<file path="src/rtl/load_use_interlock.sv">
// load_use_interlock: load-use stall/bubble controller with a 2-slot in-flight load scoreboard
`ifndef HBIT_SRC_GP
`define HBIT_SRC_GP 3
`endif
`ifndef HBIT_TGT_GP
`define HBIT_TGT_GP 3
`endif
`ifndef HBIT_SRC_SR
`define HBIT_SRC_SR 2
`endif
`ifndef HBIT_TGT_SR
`define HBIT_TGT_SR 2
`endif
module load_use_interlock #(
  parameter int CNT_W = 16
) (
  input  logic                  iw_clk,
  input  logic                  iw_rst,
  input  logic                  iw_id_valid,
  input  logic [`HBIT_SRC_GP:0] iw_id_src_gp,
  input  logic                  iw_id_src_gp_re,
  input  logic [`HBIT_TGT_GP:0] iw_id_tgt_gp,
  input  logic                  iw_id_tgt_gp_re,
  input  logic                  iw_id_tgt_gp_we,
  input  logic [`HBIT_SRC_SR:0] iw_id_src_sr,
  input  logic                  iw_id_src_sr_re,
  input  logic [`HBIT_TGT_SR:0] iw_id_tgt_sr,
  input  logic                  iw_id_tgt_sr_re,
  input  logic                  iw_id_tgt_sr_we,
  input  logic                  iw_id_is_load,
  input  logic                  iw_flush,
  input  logic                  iw_mem_busy,
  input  logic                  iw_stall_cnt_clr,
  output logic                  or_stall,
  output logic                  or_bubble,
  output logic [1:0]            or_hazard_slot,
  output logic [CNT_W-1:0]      or_stall_count
);
  logic [1:0]            s_valid;
  logic [1:0]            s_gp_we;
  logic [1:0]            s_sr_we;
  logic [`HBIT_TGT_GP:0] s_gp_idx [2];
  logic [`HBIT_TGT_SR:0] s_sr_idx [2];
  logic                  live;
  logic                  hazard;
  logic                  load_in;
  assign live    = iw_id_valid & ~iw_flush & ~iw_rst;
  assign hazard  = |or_hazard_slot;
  assign load_in = iw_id_valid & ~iw_flush & ~hazard & iw_id_is_load & (iw_id_tgt_gp_we | iw_id_tgt_sr_we);
  assign or_stall  = hazard | iw_mem_busy;
  assign or_bubble = hazard & ~iw_mem_busy;
  // per-slot match of every enabled ID read port against the load it tracks; GP and SR never cross
  always_comb begin
    or_hazard_slot = '0;
    for (int k = 0; k < 2; k++)
      or_hazard_slot[k] = live & s_valid[k] & (
          (iw_id_src_gp_re & s_gp_we[k] & (s_gp_idx[k] == iw_id_src_gp))
        | (iw_id_tgt_gp_re & s_gp_we[k] & (s_gp_idx[k] == iw_id_tgt_gp))
        | (iw_id_src_sr_re & s_sr_we[k] & (s_sr_idx[k] == iw_id_src_sr))
        | (iw_id_tgt_sr_re & s_sr_we[k] & (s_sr_idx[k] == iw_id_tgt_sr)));
  end
  // shift the load scoreboard one stage per non-frozen cycle; only issuing loads occupy exma
  always_ff @(posedge iw_clk) begin
    if (iw_rst) begin
      s_valid <= '0;
      s_gp_we <= '0;
      s_sr_we <= '0;
      for (int k = 0; k < 2; k++) begin
        s_gp_idx[k] <= '0;
        s_sr_idx[k] <= '0;
      end
    end else if (!iw_mem_busy) begin
      s_valid[1]  <= s_valid[0];
      s_gp_we[1]  <= s_gp_we[0];
      s_sr_we[1]  <= s_sr_we[0];
      s_gp_idx[1] <= s_gp_idx[0];
      s_sr_idx[1] <= s_sr_idx[0];
      s_valid[0]  <= load_in;
      s_gp_we[0]  <= load_in & iw_id_tgt_gp_we;
      s_sr_we[0]  <= load_in & iw_id_tgt_sr_we;
      s_gp_idx[0] <= load_in ? iw_id_tgt_gp : '0;
      s_sr_idx[0] <= load_in ? iw_id_tgt_sr : '0;
    end
  end
  // saturating count of bubble cycles; clear wins over increment
  always_ff @(posedge iw_clk) begin
    if (iw_rst || iw_stall_cnt_clr) or_stall_count <= '0;
    else if (or_bubble && !(&or_stall_count)) or_stall_count <= or_stall_count + CNT_W'(1);
  end
endmodule

</file>
<file path="config.mk">
export PLATFORM = asap7
export DESIGN_NAME = load_use_interlock
export DESIGN_NICKNAME = d
export VERILOG_FILES = /design/src/rtl/load_use_interlock.sv
export SDC_FILE = /design/constraint.sdc
export NUM_CORES = 1
export LEC_CHECK = 0
export ABC_AREA = 0
export BUFFER_PORTS_ARGS = -buffer_cell BUFx2_ASAP7_75t_R
export CORE_MARGIN = 1.5
export CORE_UTILIZATION = 35
export CORNER = WC
export DETAILED_ROUTE_END_ITERATION = 7
export GPL_ROUTABILITY_DRIVEN = 0
export PLACE_DENSITY_LB_ADDON = 0.15
export SYNTH_ARGS = -nofsm -noshare
export SYNTH_HDL_FRONTEND = slang
export SYNTH_SLANG_ARGS = --single-unit
</file>
<file path="constraint.sdc">
# times in ps, capacitances in fF
create_clock -name iw_clk -period 1250 [get_ports iw_clk]
set_input_delay 250 -clock iw_clk [delete_from_list [all_inputs] [get_ports iw_clk]]
set_output_delay 250 -clock iw_clk [all_outputs]
set_load 5 [all_outputs]
</file>
# After elaboration in Yosys (flattened, before gate mapping)
# Memories as Yosys holds them, arrays and structs flattened.
# Index checks and enable logic that the tools add are counted.
[totals] reg_bits=22 latchBits=0 mem_bits_rw=14 rom_bits=0 inputBits=27 output_inout_bits=20 word_cells=75 memories=2
[mem_list] name="s_gp_idx" words=2 width=4 read_ports=2 rd_ports_with_merged_regs=0 wr=2 line_no="42" source="logic [`HBIT_TGT_GP:0] s_gp_idx [2];"
[mem_list] name="s_sr_idx" words=2 width=3 read_ports=2 rd_ports_with_merged_regs=0 wr=2 line_no="43" source="logic [`HBIT_TGT_SR:0] s_sr_idx [2];"
[op_classes] n_addsub=1 n_mul=0 div_mod_pow=0 order_cmp=0 n_eq_ne=8 shifts=0 muxes=11 bitwise_logic=44 reduce_logical=5
[ops] cell="bitwise AND 1 bit" count=28
[ops] cell="adder 16 x 1 -> 16 bit, second input constant" count=1
[ops] cell="== test 4 bit" count=4
[ops] cell="AND reduction 16 bit" count=1
[ops] cell="== test 3 bit" count=4
[ops] cell="2-to-1 mux 4 bit" count=3
[ops] cell="OR 1 bit" count=12
[ops] cell="2-to-1 mux 3 bit" count=3
[ops] cell="2-to-1 mux 1 bit" count=5
[ops] cell="inverter 1 bit" count=4
[ops] cell="OR reduction 2 bit" count=1
[ops] cell="logical AND 1 bit" count=1
[ops] cell="logical NOT 1 bit" count=1
[ops] cell="logical OR 1 bit" count=1

# Depth between registers and ports, before layout
# Gate-level depths: netlist of the first run.
[logic_depth] depth_word=13 depth_mapped=8 ltp_nobuf=6

# Worst setup path before layout of the first run
# OpenSTA, ideal clock, no wires.
[synth_path] path_kind="input port to output port" startpoint="input iw_id_tgt_gp[3]" endpoint="output or_stall" t_arrival_ps=557.1 t_required_ps=1000.0 path_slack_ps=442.9 stages=6 n_path_buf=1 cell_sequence="AO222x2 > OR5x1 > AO21x1 > AND4x2 > BUFx3 > NAND2x1"
[synth_between] elab_chain_cells=8 elab_cells_between_ends=14 cone_classes="eq/ne (2); bitwise (11); reduce/logical (1)"
[synth_lines] element="start, declared" line_no="22" source="input logic [`HBIT_TGT_GP:0] iw_id_tgt_gp,"
[synth_lines] element="== test 4 bit" line_no="58" source="| (iw_id_tgt_gp_re & s_gp_we[k] & (s_gp_idx[k] == iw_id_tgt_gp))"
[synth_lines] element="bitwise AND 1 bit" line_no="58"
[synth_lines] element="OR 1 bit" line_no="58"
[synth_lines] element="OR 1 bit" line_no="59" source="| (iw_id_src_sr_re & s_sr_we[k] & (s_sr_idx[k] == iw_id_src_sr))"
[synth_lines] element="OR 1 bit" line_no="60" source="| (iw_id_tgt_sr_re & s_sr_we[k] & (s_sr_idx[k] == iw_id_tgt_sr)));"
[synth_lines] element="bitwise AND 1 bit" line_no="56" source="or_hazard_slot[k] = live & s_valid[k] & ("
[synth_lines] element="OR reduction 2 bit (*)" line_no="48" source="assign hazard = |or_hazard_slot;"
[synth_lines] element="OR 1 bit (*)" line_no="50" source="assign or_stall = hazard | iw_mem_busy;"
[synth_lines] element="end, declared" line_no="34" source="output logic or_stall,"
# Mark *: on every way between the ends. The rest lies on a longest branch, timed or not.

# Final worst setup path of the first run
[layout_path] startpoint="input iw_id_tgt_gp[3]" endpoint="output or_bubble"
[layout_between] elab_chain_cells=8 elab_cells_between_ends=14 cone_classes="eq/ne (2); bitwise (11); reduce/logical (1)"
[layout_lines] element="== test 4 bit" line_no="58"
[layout_lines] element="bitwise AND 1 bit" line_no="58"
[layout_lines] element="OR 1 bit" line_no="58"
[layout_lines] element="OR 1 bit" line_no="59"
[layout_lines] element="OR 1 bit" line_no="60"
[layout_lines] element="bitwise AND 1 bit" line_no="56"
[layout_lines] element="OR reduction 2 bit (*)" line_no="48"
[layout_lines] element="bitwise AND 1 bit (*)" line_no="51" source="assign or_bubble = hazard & ~iw_mem_busy;"
[layout_lines] element="end, declared" line_no="35" source="output logic or_bubble,"
# Marks and branches as above.

==> results, run 1 <==
- The die outline width is 12.9 um.
- The proportion of power drawn by combinational gates is 13.6%.
- Subtracting the final worst setup slack from the clock period gives 892 ps.
- The first-pass iteration count of the detailed router is 2.
- Global routing finished with a remaining overflow of 0.
- The synthesized design contains 36 register bits.
- Derived from the worst setup path, the maximum achievable clock frequency is 1120 MHz.
- The area of the mapped netlist is 34.0 um2.
- The detailed-route wire length per cell is 1.94 um.
- The fraction of power consumed by the clock network is 34.9%.
- The cell type with the largest total area after synthesis is DFFHQNx1_ASAP7_75t_R.
- The detail route stage leaves a number of antenna-violating nets equal to 0.
- The number of unique standard cell types used by synthesis is 35.
- In this run the worst path has a maximum fanout of 11.
- Summing all non-filler instances in the final layout gives an area of 37.7 um2.
- The flow ran to the end, and the final reports show no timing, DRC or antenna violations.
- The post-route clock period utilization is 71.4%.
- The proportion of synthesized chip area in sequential cells is 30.9%.
- Setup repair after global routing left no endpoint under its margin.
- Entering global routing, the biggest net connects 33 pins.
- The buffer depth of the longest clock path is 2.
- The average cell area after synthesis is 0.129 um2.
- The cell count after synthesis is 264.
- For the worst setup path, the data arrival time is 642 ps.
- The area enclosed by the die boundary is 165 um2.
- The tightest min-delay check is of the reg2reg type.
- For the worst-skew pair, the clock arrives at the later sink with an insertion delay of 79 ps.
- The final layout net count is 313.
- The H-tree depth reported by CTS is 2.
- The power density normalized to cell area is 1430 mW/mm2.
- The finished layout holds 359 standard cells, fillers aside.
- The net switching component of the power is 12.8 uW.
- Detailed routing placed a total of 59 um of wire on M4.
- Buffers inserted to repair hold after CTS numbered 0.
- The endpoint kind of the worst setup timing path is an output pin.
- The library cells used most frequently in the layout, excluding fill and tap cells, are 51 x BUFx2_ASAP7_75t_R, 38 x INVx1_ASAP7_75t_R, 36 x DFFHQNx1_ASAP7_75t_R.
- The cell-internal power is 40.6 uW.
- The worst max-slew margin expressed relative to the limit is 36.8%.
- Once the floorplan was initialized, standard cells occupied 35.6% of the core.
- Summed over all nets, wire length on M3 after detailed routing comes to 324 um.
- The sum of routed wire segments on M2 is 284 um.
- The count of endpoints failing hold in the final timing report is 0.
- Post-CTS repair changed the size of 0 cells.
- The post-place instance area is 36.8 um2.
- The total negative slack is 0 ps.
- The net count after synthesis is 291.
- The max-capacitance violation count is 0.
- Leaving out fill and tap cells, the most frequent cell in the layout is BUFx2_ASAP7_75t_R.
- The number of global-route vias before repair is 2277.
- The CTS buffer count is 5.
- By area the synthesized netlist is led by DFFHQNx1_ASAP7_75t_R 31%, XNOR2x2_ASAP7_75t_R 12%, OA211x2_ASAP7_75t_R 5.1%.
- Summed over all nets, the half-perimeter wirelength after detailed placement is 534 um.
- After the first detailed-routing iteration, the DRC count stood at 35.
- In this run the post-CTS setup repair buffer count came out at 0.
- After floorplanning, the core was divided into 36 placement rows.
- The final hold slack is 91.8 ps.
- The area growth from synthesis to layout is 10.9%.
- The number of vias per cell after detailed routing is 6.68.
- The static power due to leakage is 437 nW.
- The post-route netlist has 46.7% of its cells at a drive strength greater than 1.
- The final count of pins violating max slew was 0.
- The global routing usage summed across all routing layers is 5.13%.
- The core outline area is 95.5 um2.
- The clock net in this run drives a total of 36 sinks.
- For this run, the number of Yosys warnings is 1.
- The count of endpoints failing setup in the final report is 0.
- Clock-pin slew was measured on the worst setup and hold paths at 56 ps.
- The number of input and output port buffers inserted is 46.
- The number of placed instances, taps included, is 351.
- In this run the biggest area consumer among cell types represents 30.9% of the synthesized area.
- The detailed router placed 2399 vias in this run.
- The CTS tree is done.
- The aggregate routed wire length is 696 um.
- The switching portion of total power is 23.8%.
- The nature of the critical path startpoint is an input port.
- The number of design rule violations left after detail routing is 0.
- The vertical die dimension is 12.9 um.
- Per report_power, the sequential group accounts for 51.5% of the total.
- The worst IR drop on VDD is 458 uV.
- The measured slew at the worst slew-check pin is 202 ps.
- The first global-routing pass estimated 1.09 mm of wire.
- In this run the count of I/O pins placed on the die edge is 47.
- The final antenna diode count is 0.
- The setup path with the least slack is of type in2out.
- The critical path data required time is 1000 ps.
- The clock root buffer master is BUFx2_ASAP7_75t_R.
- On the final layout, the worst clock skew is 8.07 ps.
- The uppermost layer routed is M5.
final timing paths:
path	end	from	cells after the start	slack (ps)
max	or_bubble	iw_id_tgt_gp[3]	7	358
min	or_stall_count[14]	or_stall_count[14]	1	92
max reg2reg	s_sr_idx[0][1]	s_gp_idx[0][3]	6	718
min reg2reg	or_stall_count[14]	or_stall_count[14]	1	92
through the flow:
stage	utilization [%]	total power [mW]	setup WS [ps]
global route	39.5	0.0555	345
floorplan	-	0.0346	443
finish	39.5	0.0539	358
global placement	38.5	0.0363	362
CTS	39.5	0.0544	358
detailed placement	38.5	0.0363	359
logic make-up (layout without fill, tap and decap cells):
| logic type | count (synthesis) | count (layout) | synth area share, % |
|---|---|---|---|
| compound gates | 55 | 55 | 20.6 |
| xor+xnor | 25 | 25 | 11.8 |
| buf+inv | 69 | 92 | 12.7 |
| flops | 36 | 36 | 30.9 |
| simple gates | 79 | 79 | 24.1 |
sequential cells by signal (all words and copies together) (netlist names):
register and cells:
or_stall_count 16, s_gp_idx 8, s_gp_we 2, s_sr_idx 6
s_sr_we 2, s_valid 2
power by group through the flow:
stage          sequential [mW]  clock, mW  combinational, mW
2_1_floorplan           0.0289          0            0.00574
3_3_place_gp            0.0289          0            0.00738
3_5_place_dp            0.0289          0            0.00737
4_1_cts                 0.0278     0.0192            0.00739
5_1_grt                 0.0278     0.0199            0.00772
6_report                0.0278     0.0188            0.00733
critical path: stages:
cell	delay (ps)
BUFx2_ASAP7_75t_R	31
AO222x2_ASAP7_75t_R	64
OR5x1_ASAP7_75t_R	84
AOI21x1_ASAP7_75t_R	22
OR4x1_ASAP7_75t_R	84
AND2x2_ASAP7_75t_R	59
BUFx2_ASAP7_75t_R	44
synthesized netlist by cell type:
cell,number
OR5x2_ASAP7_75t_R,3
AO21x1_ASAP7_75t_R,8
BUFx2_ASAP7_75t_R,17
AND2x2_ASAP7_75t_R,5
AND5x2_ASAP7_75t_R,1
OR4x2_ASAP7_75t_R,7
OR2x4_ASAP7_75t_R,3
INVx1_ASAP7_75t_R,38
OR5x1_ASAP7_75t_R,10
OAI21x1_ASAP7_75t_R,2
NOR2x1_ASAP7_75t_R,9
DFFHQNx1_ASAP7_75t_R,36
AOI211x1_ASAP7_75t_R,2
AND3x1_ASAP7_75t_R,1
AO222x2_ASAP7_75t_R,1
OA31x2_ASAP7_75t_R,1
AOI21x1_ASAP7_75t_R,4
OR2x2_ASAP7_75t_R,1
AO32x1_ASAP7_75t_R,10
OR4x1_ASAP7_75t_R,7
OAI22x1_ASAP7_75t_R,1
AND3x2_ASAP7_75t_R,6
BUFx3_ASAP7_75t_R,11
OR3x1_ASAP7_75t_R,8
OA21x2_ASAP7_75t_R,5
OA211x2_ASAP7_75t_R,15
AND5x1_ASAP7_75t_R,2
AND4x1_ASAP7_75t_R,1
AND4x2_ASAP7_75t_R,1
NOR2x2_ASAP7_75t_R,1
XNOR2x2_ASAP7_75t_R,25
NAND2x1_ASAP7_75t_R,13
BUFx6f_ASAP7_75t_R,3
AO22x1_ASAP7_75t_R,1
AO31x2_ASAP7_75t_R,5
layout make-up:
cell class | count | area [um2]
Inverter | 38 | 1.66
Multi-Input combinational cell | 159 | 19.2
Fill cell | 483 | 57.8
Timing Repair Buffer | 46 | 3.35
Tap cell | 72 | 2.10
Clock buffer | 8 | 0.889
Sequential cell | 36 | 10.5
layer usage:
layer  track usage (%)  up-vias
M7                   0        -
M6                   0        0
M5                1.58        0
M4                2.31       27
M3                9.93      125
M2                11.2     1283
M1                   -      964
No activity file was read; power rests on OpenSTA's default activity.
==> inputs of run 2 (changes only) <==
Settings changed: ABC_AREA 0 to 1.
Clock period 1250 ps to 730 ps, I/O delays scaled along.
==> results, run 2 <==
- The run finished with clean final reports.
- The type of the worst min-delay path is reg2reg.
- The clock-pin slew of the registers on the worst-case setup and hold paths is 51 ps (-6 ps).
- The smallest setup slack after layout is 119 ps (-239 ps).
- The count of endpoints failing setup in the final report is 0 (unchanged).
- The endpoint identified for the worst register-to-register timing path is or_stall_count[7].
- The start of the worst register-to-register path is or_stall_count[0].
- The switching portion of total power came to 26.3% (+2.4 points).
- The routed via count is 2314 (-3.5%).
- The routed wire length on M4 is 40 um (-32%).
- The highest fanout seen on the critical path came to 3 (-8).
- The cell count of the worst reg-to-reg path is 7 (+1).
- The clock root buffer master is BUFx2_ASAP7_75t_R.
- The number of input and output port buffers inserted is 46 (unchanged).
- The power density normalized to cell area is 1890 mW/mm2 (+32%).
- The worst setup path endpoint is or_stall.
- The worst IR drop on VDD is 512 uV (+12%).
- The sink count of the clock tree is 36 (unchanged).
- The critical path goes through XOR2x1 > NAND2x1 > NOR2x1 > NOR2x1 > AND2x2 > AOI21x1 > OR3x2 > BUFx2.
- By instance count, the cell type seen most on the critical path is NOR2x1_ASAP7_75t_R.
- The count of routing violations after the opening detailed-route iteration came to 35 (unchanged).
- The quantity of gates resized following cts is 0 (unchanged).
- Ranked by total cell area, the synthesized netlist is headed by DFFHQNx1_ASAP7_75t_R 27%, XOR2x2_ASAP7_75t_R 12%, NAND3x1_ASAP7_75t_R 7.5%.
- The layout cell share with drive strength beyond 1 was 35.6% (-11 points).
- The cell type with the largest total area after synthesis is DFFHQNx1_ASAP7_75t_R.
- The delay contributed by the slowest stage of the critical path is 110 ps (+25 ps).
- By startpoint and endpoint, the worst setup path is classified as reg2out.
- The vertical die dimension came to 13.5 um (+4.7%).
- The die outline width is 13.5 um (+4.7%).
- The worst max-slew margin expressed relative to the limit is 33.0% (-3.8 points).
- In the final layout, the registers with the most flip-flops are or_stall_count (16), s_gp_idx (8), s_sr_idx (6).
- The count of cells along the worst hold path is 1 (unchanged).
- The sum of routed wire segments on M2 is 280 um (-1.4%).
- The row count is 38 (+5.6%).
- The number of ports placed on the die boundary was 47 (unchanged).
- The most common flop cell mapped by yosys is DFFHQNx1_ASAP7_75t_R.
- The net count after synthesis is 303 (+4.1%).
- The post-route total power came to 82.3 uW (+53%).
- The effective utilization at floorplan came to 35.8% (+0.24 points).
- The number of vias per cell after detailed routing is 5.80 (-13%).
- Setup repair after global routing left no endpoint under its margin.
- The register with the most flip-flops in the final layout is or_stall_count.
- The fraction of registers with async set/reset is 0% (unchanged).
- The aggregate routed wire length is 680 um (-2.3%).
- The number of gates on the worst path with buffers counted is 8 (+1).
- The proportion of power drawn by combinational gates is 13.6% (about the same).
- The max-capacitance violation count is 0 (unchanged).
- From synthesis to final layout, the design area changed by 13.7%.
- The global-route wire length before repair was 1.12 mm (+2.1%).
- The HPWL after detailed placement is 543 um (+1.7%).
- The yosys synthesis warning count is 1 (unchanged).
- The flip-flop count of the largest register after layout is 16 (unchanged).
- The endpoint kind of the worst setup timing path is an output pin.
- The worst setup path is launched from a register.
- The critical path data required time is 584 ps (-416 ps).
- The cell-internal power was 60.2 uW (+48%).
- The setup slack on the worst flop-to-flop path is 210 ps (-509 ps).
- The remaining antenna violation count after routing is 0 (unchanged).
- The static power due to leakage came to 484 nW (+11%).
- The total negative slack was 0 ps (unchanged).
- The final antenna diode count came to 0 (unchanged).
- The count of hold buffers inserted by post-cts repair was 0 (unchanged).
- The count of endpoints failing hold in the final timing report is 0 (unchanged).
- On the critical path the largest part of the delay comes from simple AND/OR/NAND/NOR gates.
- The first-pass iteration count of the detailed router was 2 (unchanged).
- The post-CTS setup buffer count is 0 (unchanged).
- The final count of pins violating max slew is 0 (unchanged).
- The fraction of power consumed by the clock network was 30.1% (-4.8 points).
- The H-tree depth reported by CTS is 2 (unchanged).
- The global routing usage summed across all routing layers is 4.82% (-0.31 points).
- The number of global-route vias before repair is 2333 (+2.5%).
- The M3 wire length is 327 um (+0.93%).
- The fill cell total of the finished layout is 565 (+17%).
- The insertion delay to the later sink of the worst-skew pair came to 79 ps (about the same).
- Subtracting the final worst setup slack from the clock period gives 611 ps.
- The detailed-route wire length per cell is 1.70 um (-12%).
- The area enclosed by the die boundary is 181 um2 (+9.7%).
- The number of unique standard cell types used by synthesis came to 33 (-5.7%).
- In the layout the commonest cells are 55 x BUFx2_ASAP7_75t_R, 36 x INVx1_ASAP7_75t_R, 36 x DFFHQNx1_ASAP7_75t_R.
- The measured slew at the worst slew-check pin is 214 ps (+12.1 ps).
- The proportion of synthesized chip area in sequential cells is 27.4% (-3.5 points).
- The average cell area after synthesis is 0.139 um2 (+7.8%).
- The arrival time of the worst setup path was 465 ps (-177 ps).
- The cell count after synthesis was 276 (+4.5%).
- The library cell used most frequently in the layout, excluding fill and tap cells, is BUFx2_ASAP7_75t_R.
- The largest net degree at the start of global routing is 17 (-48%).
- The number of design rule violations left after detail routing is 0 (unchanged).
- The commonest cells after synthesis are 36 x DFFHQNx1_ASAP7_75t_R, 36 x INVx1_ASAP7_75t_R, 28 x XOR2x2_ASAP7_75t_R.
- The area of the mapped netlist is 38.3 um2 (+13%).
- The number of buffers and inverters on the critical path is 1 (-1).
- TritonCTS built the clock tree.
- The start point of the critical path is s_sr_idx[0][5].
- The final hold slack came to 78.2 ps (-13.6 ps).
- For this run, the top clock speed supported by timing is 1640 MHz.
- The worst clock skew is 7.75 ps (-0.323 ps).
- The final layout net count was 350 (+12%).
- The sequential cell fraction of total power is 56.4% (+4.9 points).
- The pre-CTS setup slack came to 134 ps (-224 ps).
- The CTS buffer count is 5 (unchanged).
- The slowest stage of the critical path belongs to the cell DFFHQNx1_ASAP7_75t_R.
- The top-area cell type share of the netlist area is 27.4% (-3.5 points).
- The number of register bits inferred by synthesis is 36 (unchanged).
- The residual overflow from global routing is 0 (unchanged).
- The buffer depth of the longest clock path is 2 (unchanged).
- The net switching component of the power came to 21.6 uW (+68%).
- The worst path uses 83.7% of the clock period.
- The core outline area is 107 um2 (+12%).
[run 2: cell count changes in the layout (fill, tap and decap cells not counted), moves of 8 or more]
| cell | previous run | this run |
|---|---|---|
| OAI22x1_ASAP7_75t_R | 1 | 18 |
| XNOR2x2_ASAP7_75t_R | 25 | 4 |
| OR5x1_ASAP7_75t_R | 10 | 0 |
| XOR2x2_ASAP7_75t_R | 0 | 28 |
| OAI21x1_ASAP7_75t_R | 2 | 19 |
| NOR2x1_ASAP7_75t_R | 9 | 26 |
| NAND3x1_ASAP7_75t_R | 0 | 18 |
| AO32x1_ASAP7_75t_R | 10 | 0 |
| AO21x1_ASAP7_75t_R | 8 | 0 |
| AOI21x1_ASAP7_75t_R | 4 | 19 |
| OA211x2_ASAP7_75t_R | 15 | 0 |
[run 2: layout make-up]
class / count / area (um2) / share of cell area, %
clock buffers: 7 / 0.598 / 1.37
inverters: 44 / 2.10 / 4.82
multi-input cells: 186 / 24.5 / 56.2
flip-flops and latches: 36 / 10.5 / 24.1
well taps: 76 / 2.22 / 5.09
repair buffers: 50 / 3.65 / 8.37
[run 2: how the worst min path moves through the flow]
stage                            start            endpoint  slack (ps)
finish                      s_valid[0]          s_valid[0]          78
global route        or_stall_count[15]  or_stall_count[15]          80
CTS                         s_valid[0]          s_valid[0]          79
detailed placement          s_valid[0]          s_valid[0]          79
global placement            s_valid[0]          s_valid[0]          78
floorplan                   s_valid[0]          s_valid[0]          75
[run 2: power by group through the flow]
| stage | logic, mW | registers, mW | clock network [mW] |
|---|---|---|---|
| final | 0.0112 | 0.0464 | 0.0247 |
| after global routing | 0.0117 | 0.0464 | 0.0271 |
| after CTS | 0.0113 | 0.0464 | 0.0257 |
| after detailed placement | 0.0113 | 0.0484 | 0 |
| after global placement | 0.0113 | 0.0484 | 0 |
| after floorplan | 0.00783 | 0.0484 | 0 |
[run 2: logic make-up (layout without fill, tap and decap cells)]
logic type / after synthesis / count (layout) / share of synthesized area (%)
and+or+nand+nor: 85 / 85 / 26.6
xor gates and xnor gates: 42 / 42 / 18.0
AOI/OAI and AO/OA: 59 / 59 / 19.4
buffers and inverters: 54 / 101 / 8.68
DFF: 36 / 36 / 27.4
[run 2: metrics by stage]
step	cell area, um2	utilization [%]	std cells
floorplan	38.3	-	276
global placement	43.0	40.2	392
detailed placement	43.0	40.2	392
CTS	43.6	40.7	399
global route	43.6	40.7	399
finish	43.6	40.7	399
[run 2: layer usage]
layer  share of wire [%]  track usage (%)
M6                     0                0
M4                   5.9             1.93
M7                     0                0
M2                    41             10.4
M5                   4.7             1.69
M3                    48             9.43
[run 2: worst reg2reg max path, stage by stage, from the launching register on]
cell                  delay (ps)
DFFHQNx1_ASAP7_75t_R         129
NOR3x2_ASAP7_75t_R            46
NAND3x2_ASAP7_75t_R           36
NOR3x2_ASAP7_75t_R            38
AND3x1_ASAP7_75t_R            99
BUFx2_ASAP7_75t_R             98
OAI21x1_ASAP7_75t_R           32
AOI21x1_ASAP7_75t_R           20
==> inputs of run 3 (changes only) <==
Settings changed: ABC_AREA 1 to 0.
Clock period 730 ps to 630 ps, I/O delays scaled along.
==> results, run 3 (synthesized netlist as in run 1, its figures left out) <==
- The routed via count is 2383 (+3.0%).
- The hold-critical path endpoint is s_gp_we[0].
- The count of endpoints failing hold in the final timing report is 0 (unchanged).
- The worst register-to-register path ends at s_sr_idx[0][0].
- The placed instance count came to 356 (-9.2%).
- The number of global-route vias before repair came to 2287 (-2.0%).
- The buffer depth of the longest clock path is 2 (unchanged).
- The residual overflow from global routing came to 0 (unchanged).
- The CTS buffer count came to 5 (unchanged).
- The flip-flop count of the largest register after layout is 16 (unchanged).
- The effective utilization at floorplan is 35.6% (-0.24 points).
- The max-capacitance violation count is 0 (unchanged).
- The run finished with clean final reports.
- The global routing usage summed across all routing layers was 5.19% (+0.37 points).
- The HPWL after detailed placement came to 548 um (+0.88%).
- The path class of the tightest hold or removal check is in2reg.
- The quantity of gates resized following cts is 0 (unchanged).
- The number of ports placed on the die boundary is 47 (unchanged).
- The worst max-slew margin expressed relative to the limit came to 37.9% (+4.9 points).
- The worst IR drop on VDD was 789 uV (+54%).
- The smallest clock period supported by the final layout is computed as 613 ps.
- The remaining antenna violation count after routing is 0 (unchanged).
- The arrival time of the worst setup path is 487 ps (+23 ps).
- The count of endpoints failing setup in the final report is 0 (unchanged).
- The insertion delay to the later sink of the worst-skew pair is 80 ps (about the same).
- The detailed-route wire length per cell is 1.93 um (+13%).
- The delay contributed by the slowest stage of the critical path is 111 ps (+2 ps).
- Timing would allow up to 1630 MHz.
- The critical path goes through AO222x2 > OR5x1 > AO21x1 > AND4x2 > NAND2x1 > BUFx2.
- The largest net degree at the start of global routing is 32 (+15).
- The setup slack on the worst flop-to-flop path is 108 ps (-101 ps).
- The layout cell share with drive strength beyond 1 is 47.6% (+12 points).
- The top cell types in the final layout, fill and taps aside, are 55 x BUFx2_ASAP7_75t_R, 38 x INVx1_ASAP7_75t_R, 36 x DFFHQNx1_ASAP7_75t_R.
- The highest fanout seen on the critical path is 4 (+1).
- The count of routing violations after the opening detailed-route iteration came to 53 (+51%).
- The worst setup path is captured at an output pin.
- The core outline area is 95.5 um2 (-11%).
- The sink count of the clock tree came to 36 (unchanged).
- The cell count of the worst reg-to-reg path is 7 (unchanged).
- The number of design rule violations left after detail routing is 0 (unchanged).
- The post-route clock period utilization is 97.4%.
- The register with the highest flop count is or_stall_count.
- The clock-pin slew of the registers on the worst-case setup and hold paths is 56 ps (+6 ps).
- The library cell used most frequently in the layout, excluding fill and tap cells, is BUFx2_ASAP7_75t_R.
- The first-pass iteration count of the detailed router was 2 (unchanged).
- STA classifies the critical path startpoint as a register.
- From synthesis to final layout, the design area changed by 12.0%.
- The static power due to leakage was 445 nW (-8.1%).
- The global-route wire length before repair was 1.10 mm (-1.2%).
- The final antenna diode count is 0 (unchanged).
- The total negative slack is 0 ps (unchanged).
- The area enclosed by the die boundary was 165 um2 (-8.8%).
- The count of placed standard cells in the final layout, fillers left out is 364 (-8.8%).
- The area of the multi-input gates came to 19.2 um2 (-22%).
- The number of input and output port buffers inserted came to 46 (unchanged).
- The aggregate routed wire length is 704 um (+3.5%).
- The critical path in this run is classified as reg2out.
- The clock root buffer master is BUFx2_ASAP7_75t_R.
- The final count of pins violating max slew is 0 (unchanged).
- The count of hold buffers inserted by post-cts repair is 0 (unchanged).
- The number of vias per cell after detailed routing came to 6.55 (+13%).
- The vertical die dimension is 12.9 um (-4.5%).
- The CTS tree is done.
- The share of the core filled with cells in the final layout is 39.9% (-0.86 points).
- The final layout net count was 318 (-9.1%).
- The sum of routed wire segments on M2 is 286 um (+2.1%).
- The row count was 36 (-5.3%).
- The routed wire length on M4 is 50 um (+25%).
- The measured slew at the worst slew-check pin came to 199 ps (-15.7 ps).
- The count of cells along the worst hold path is 2 (+1).
- Setup repair after global routing left no endpoint under its margin.
- The start of the worst register-to-register path is s_gp_idx[0][2].
- The fill cell total of the finished layout is 467 (-17%).
- The largest registers in the layout are or_stall_count (16), s_gp_idx (8), s_sr_idx (6).
- The worst clock skew is 8.61 ps (+0.859 ps).
- The critical-path cell with the highest stage delay is DFFHQNx1_ASAP7_75t_R.
- The die outline width was 12.9 um (-4.5%).
- The M3 wire length is 339 um (+3.7%).
- The H-tree depth reported by CTS was 2 (unchanged).
- The power density normalized to cell area was 2810 mW/mm2 (+49%).
- The area of all sequential standard cells is 10.5 um2 (unchanged).
- The final hold slack is 75.3 ps (-2.98 ps).
- The worst hold path begins at iw_id_tgt_gp_we.
- The post-CTS setup buffer count is 0 (unchanged).
- The critical path data required time is 504 ps (-80 ps).
[run 3: where the power goes]
group	switching, mW	internal [mW]
registers	0.00103	0.0539
logic	0.00624	0.00783
clock network	0.0186	0.0190
[run 3: worst max-delay path: cells and delay by family (launching register included)]
family	cells	cell delay, ps
flops	1	111
compound gates	2	115
buf+inv	1	46
simple gates	3	134
[run 3: final cells by class]
cell class                 instances  share of cell area (%)
clock buffer                       8                    2.34
inverter                          38                    4.36
multi-input combinational        159                    50.4
sequential                        36                    27.6
tap                               72                    5.51
timing repair buffer              51                    9.80
[run 3: metal layers]
| layer | vias up | global-route usage (%) | share of wire [%] |
|---|---|---|---|
| M4 | 30 | 2.02 | 7.1 |
| M6 | 0 | 0 | 0 |
| M1 | 974 | - | - |
| M3 | 101 | 10.6 | 48 |
| M5 | 0 | 1.68 | 3.8 |
| M7 | - | 0 | 0 |
| M2 | 1278 | 10.9 | 41 |
[run 3: per-stage QoR]
step                      power (mW)  cell area [um2]  setup slack, ps
final                          0.107             38.1             16.6
after global routing           0.109             38.1            0.816
after CTS                      0.108             38.1             13.6
after detailed placement      0.0717             37.2             59.1
after global placement        0.0718             37.2             60.7
after floorplan               0.0682             34.0             70.9
[run 3: worst max path at each step]
stage                    start  endpoint  slack [ps]  depth (start not counted)
3_5_place_dp   iw_id_tgt_gp[3]  or_stall          59                          7
5_1_grt         s_gp_idx[0][2]  or_stall         0.8                          6
4_1_cts         s_gp_idx[0][2]  or_stall          14                          6
2_1_floorplan  iw_id_tgt_gp[3]  or_stall          71                          6
6_report        s_gp_idx[0][2]  or_stall          17                          6
3_3_place_gp   iw_id_tgt_gp[3]  or_stall          61                          7
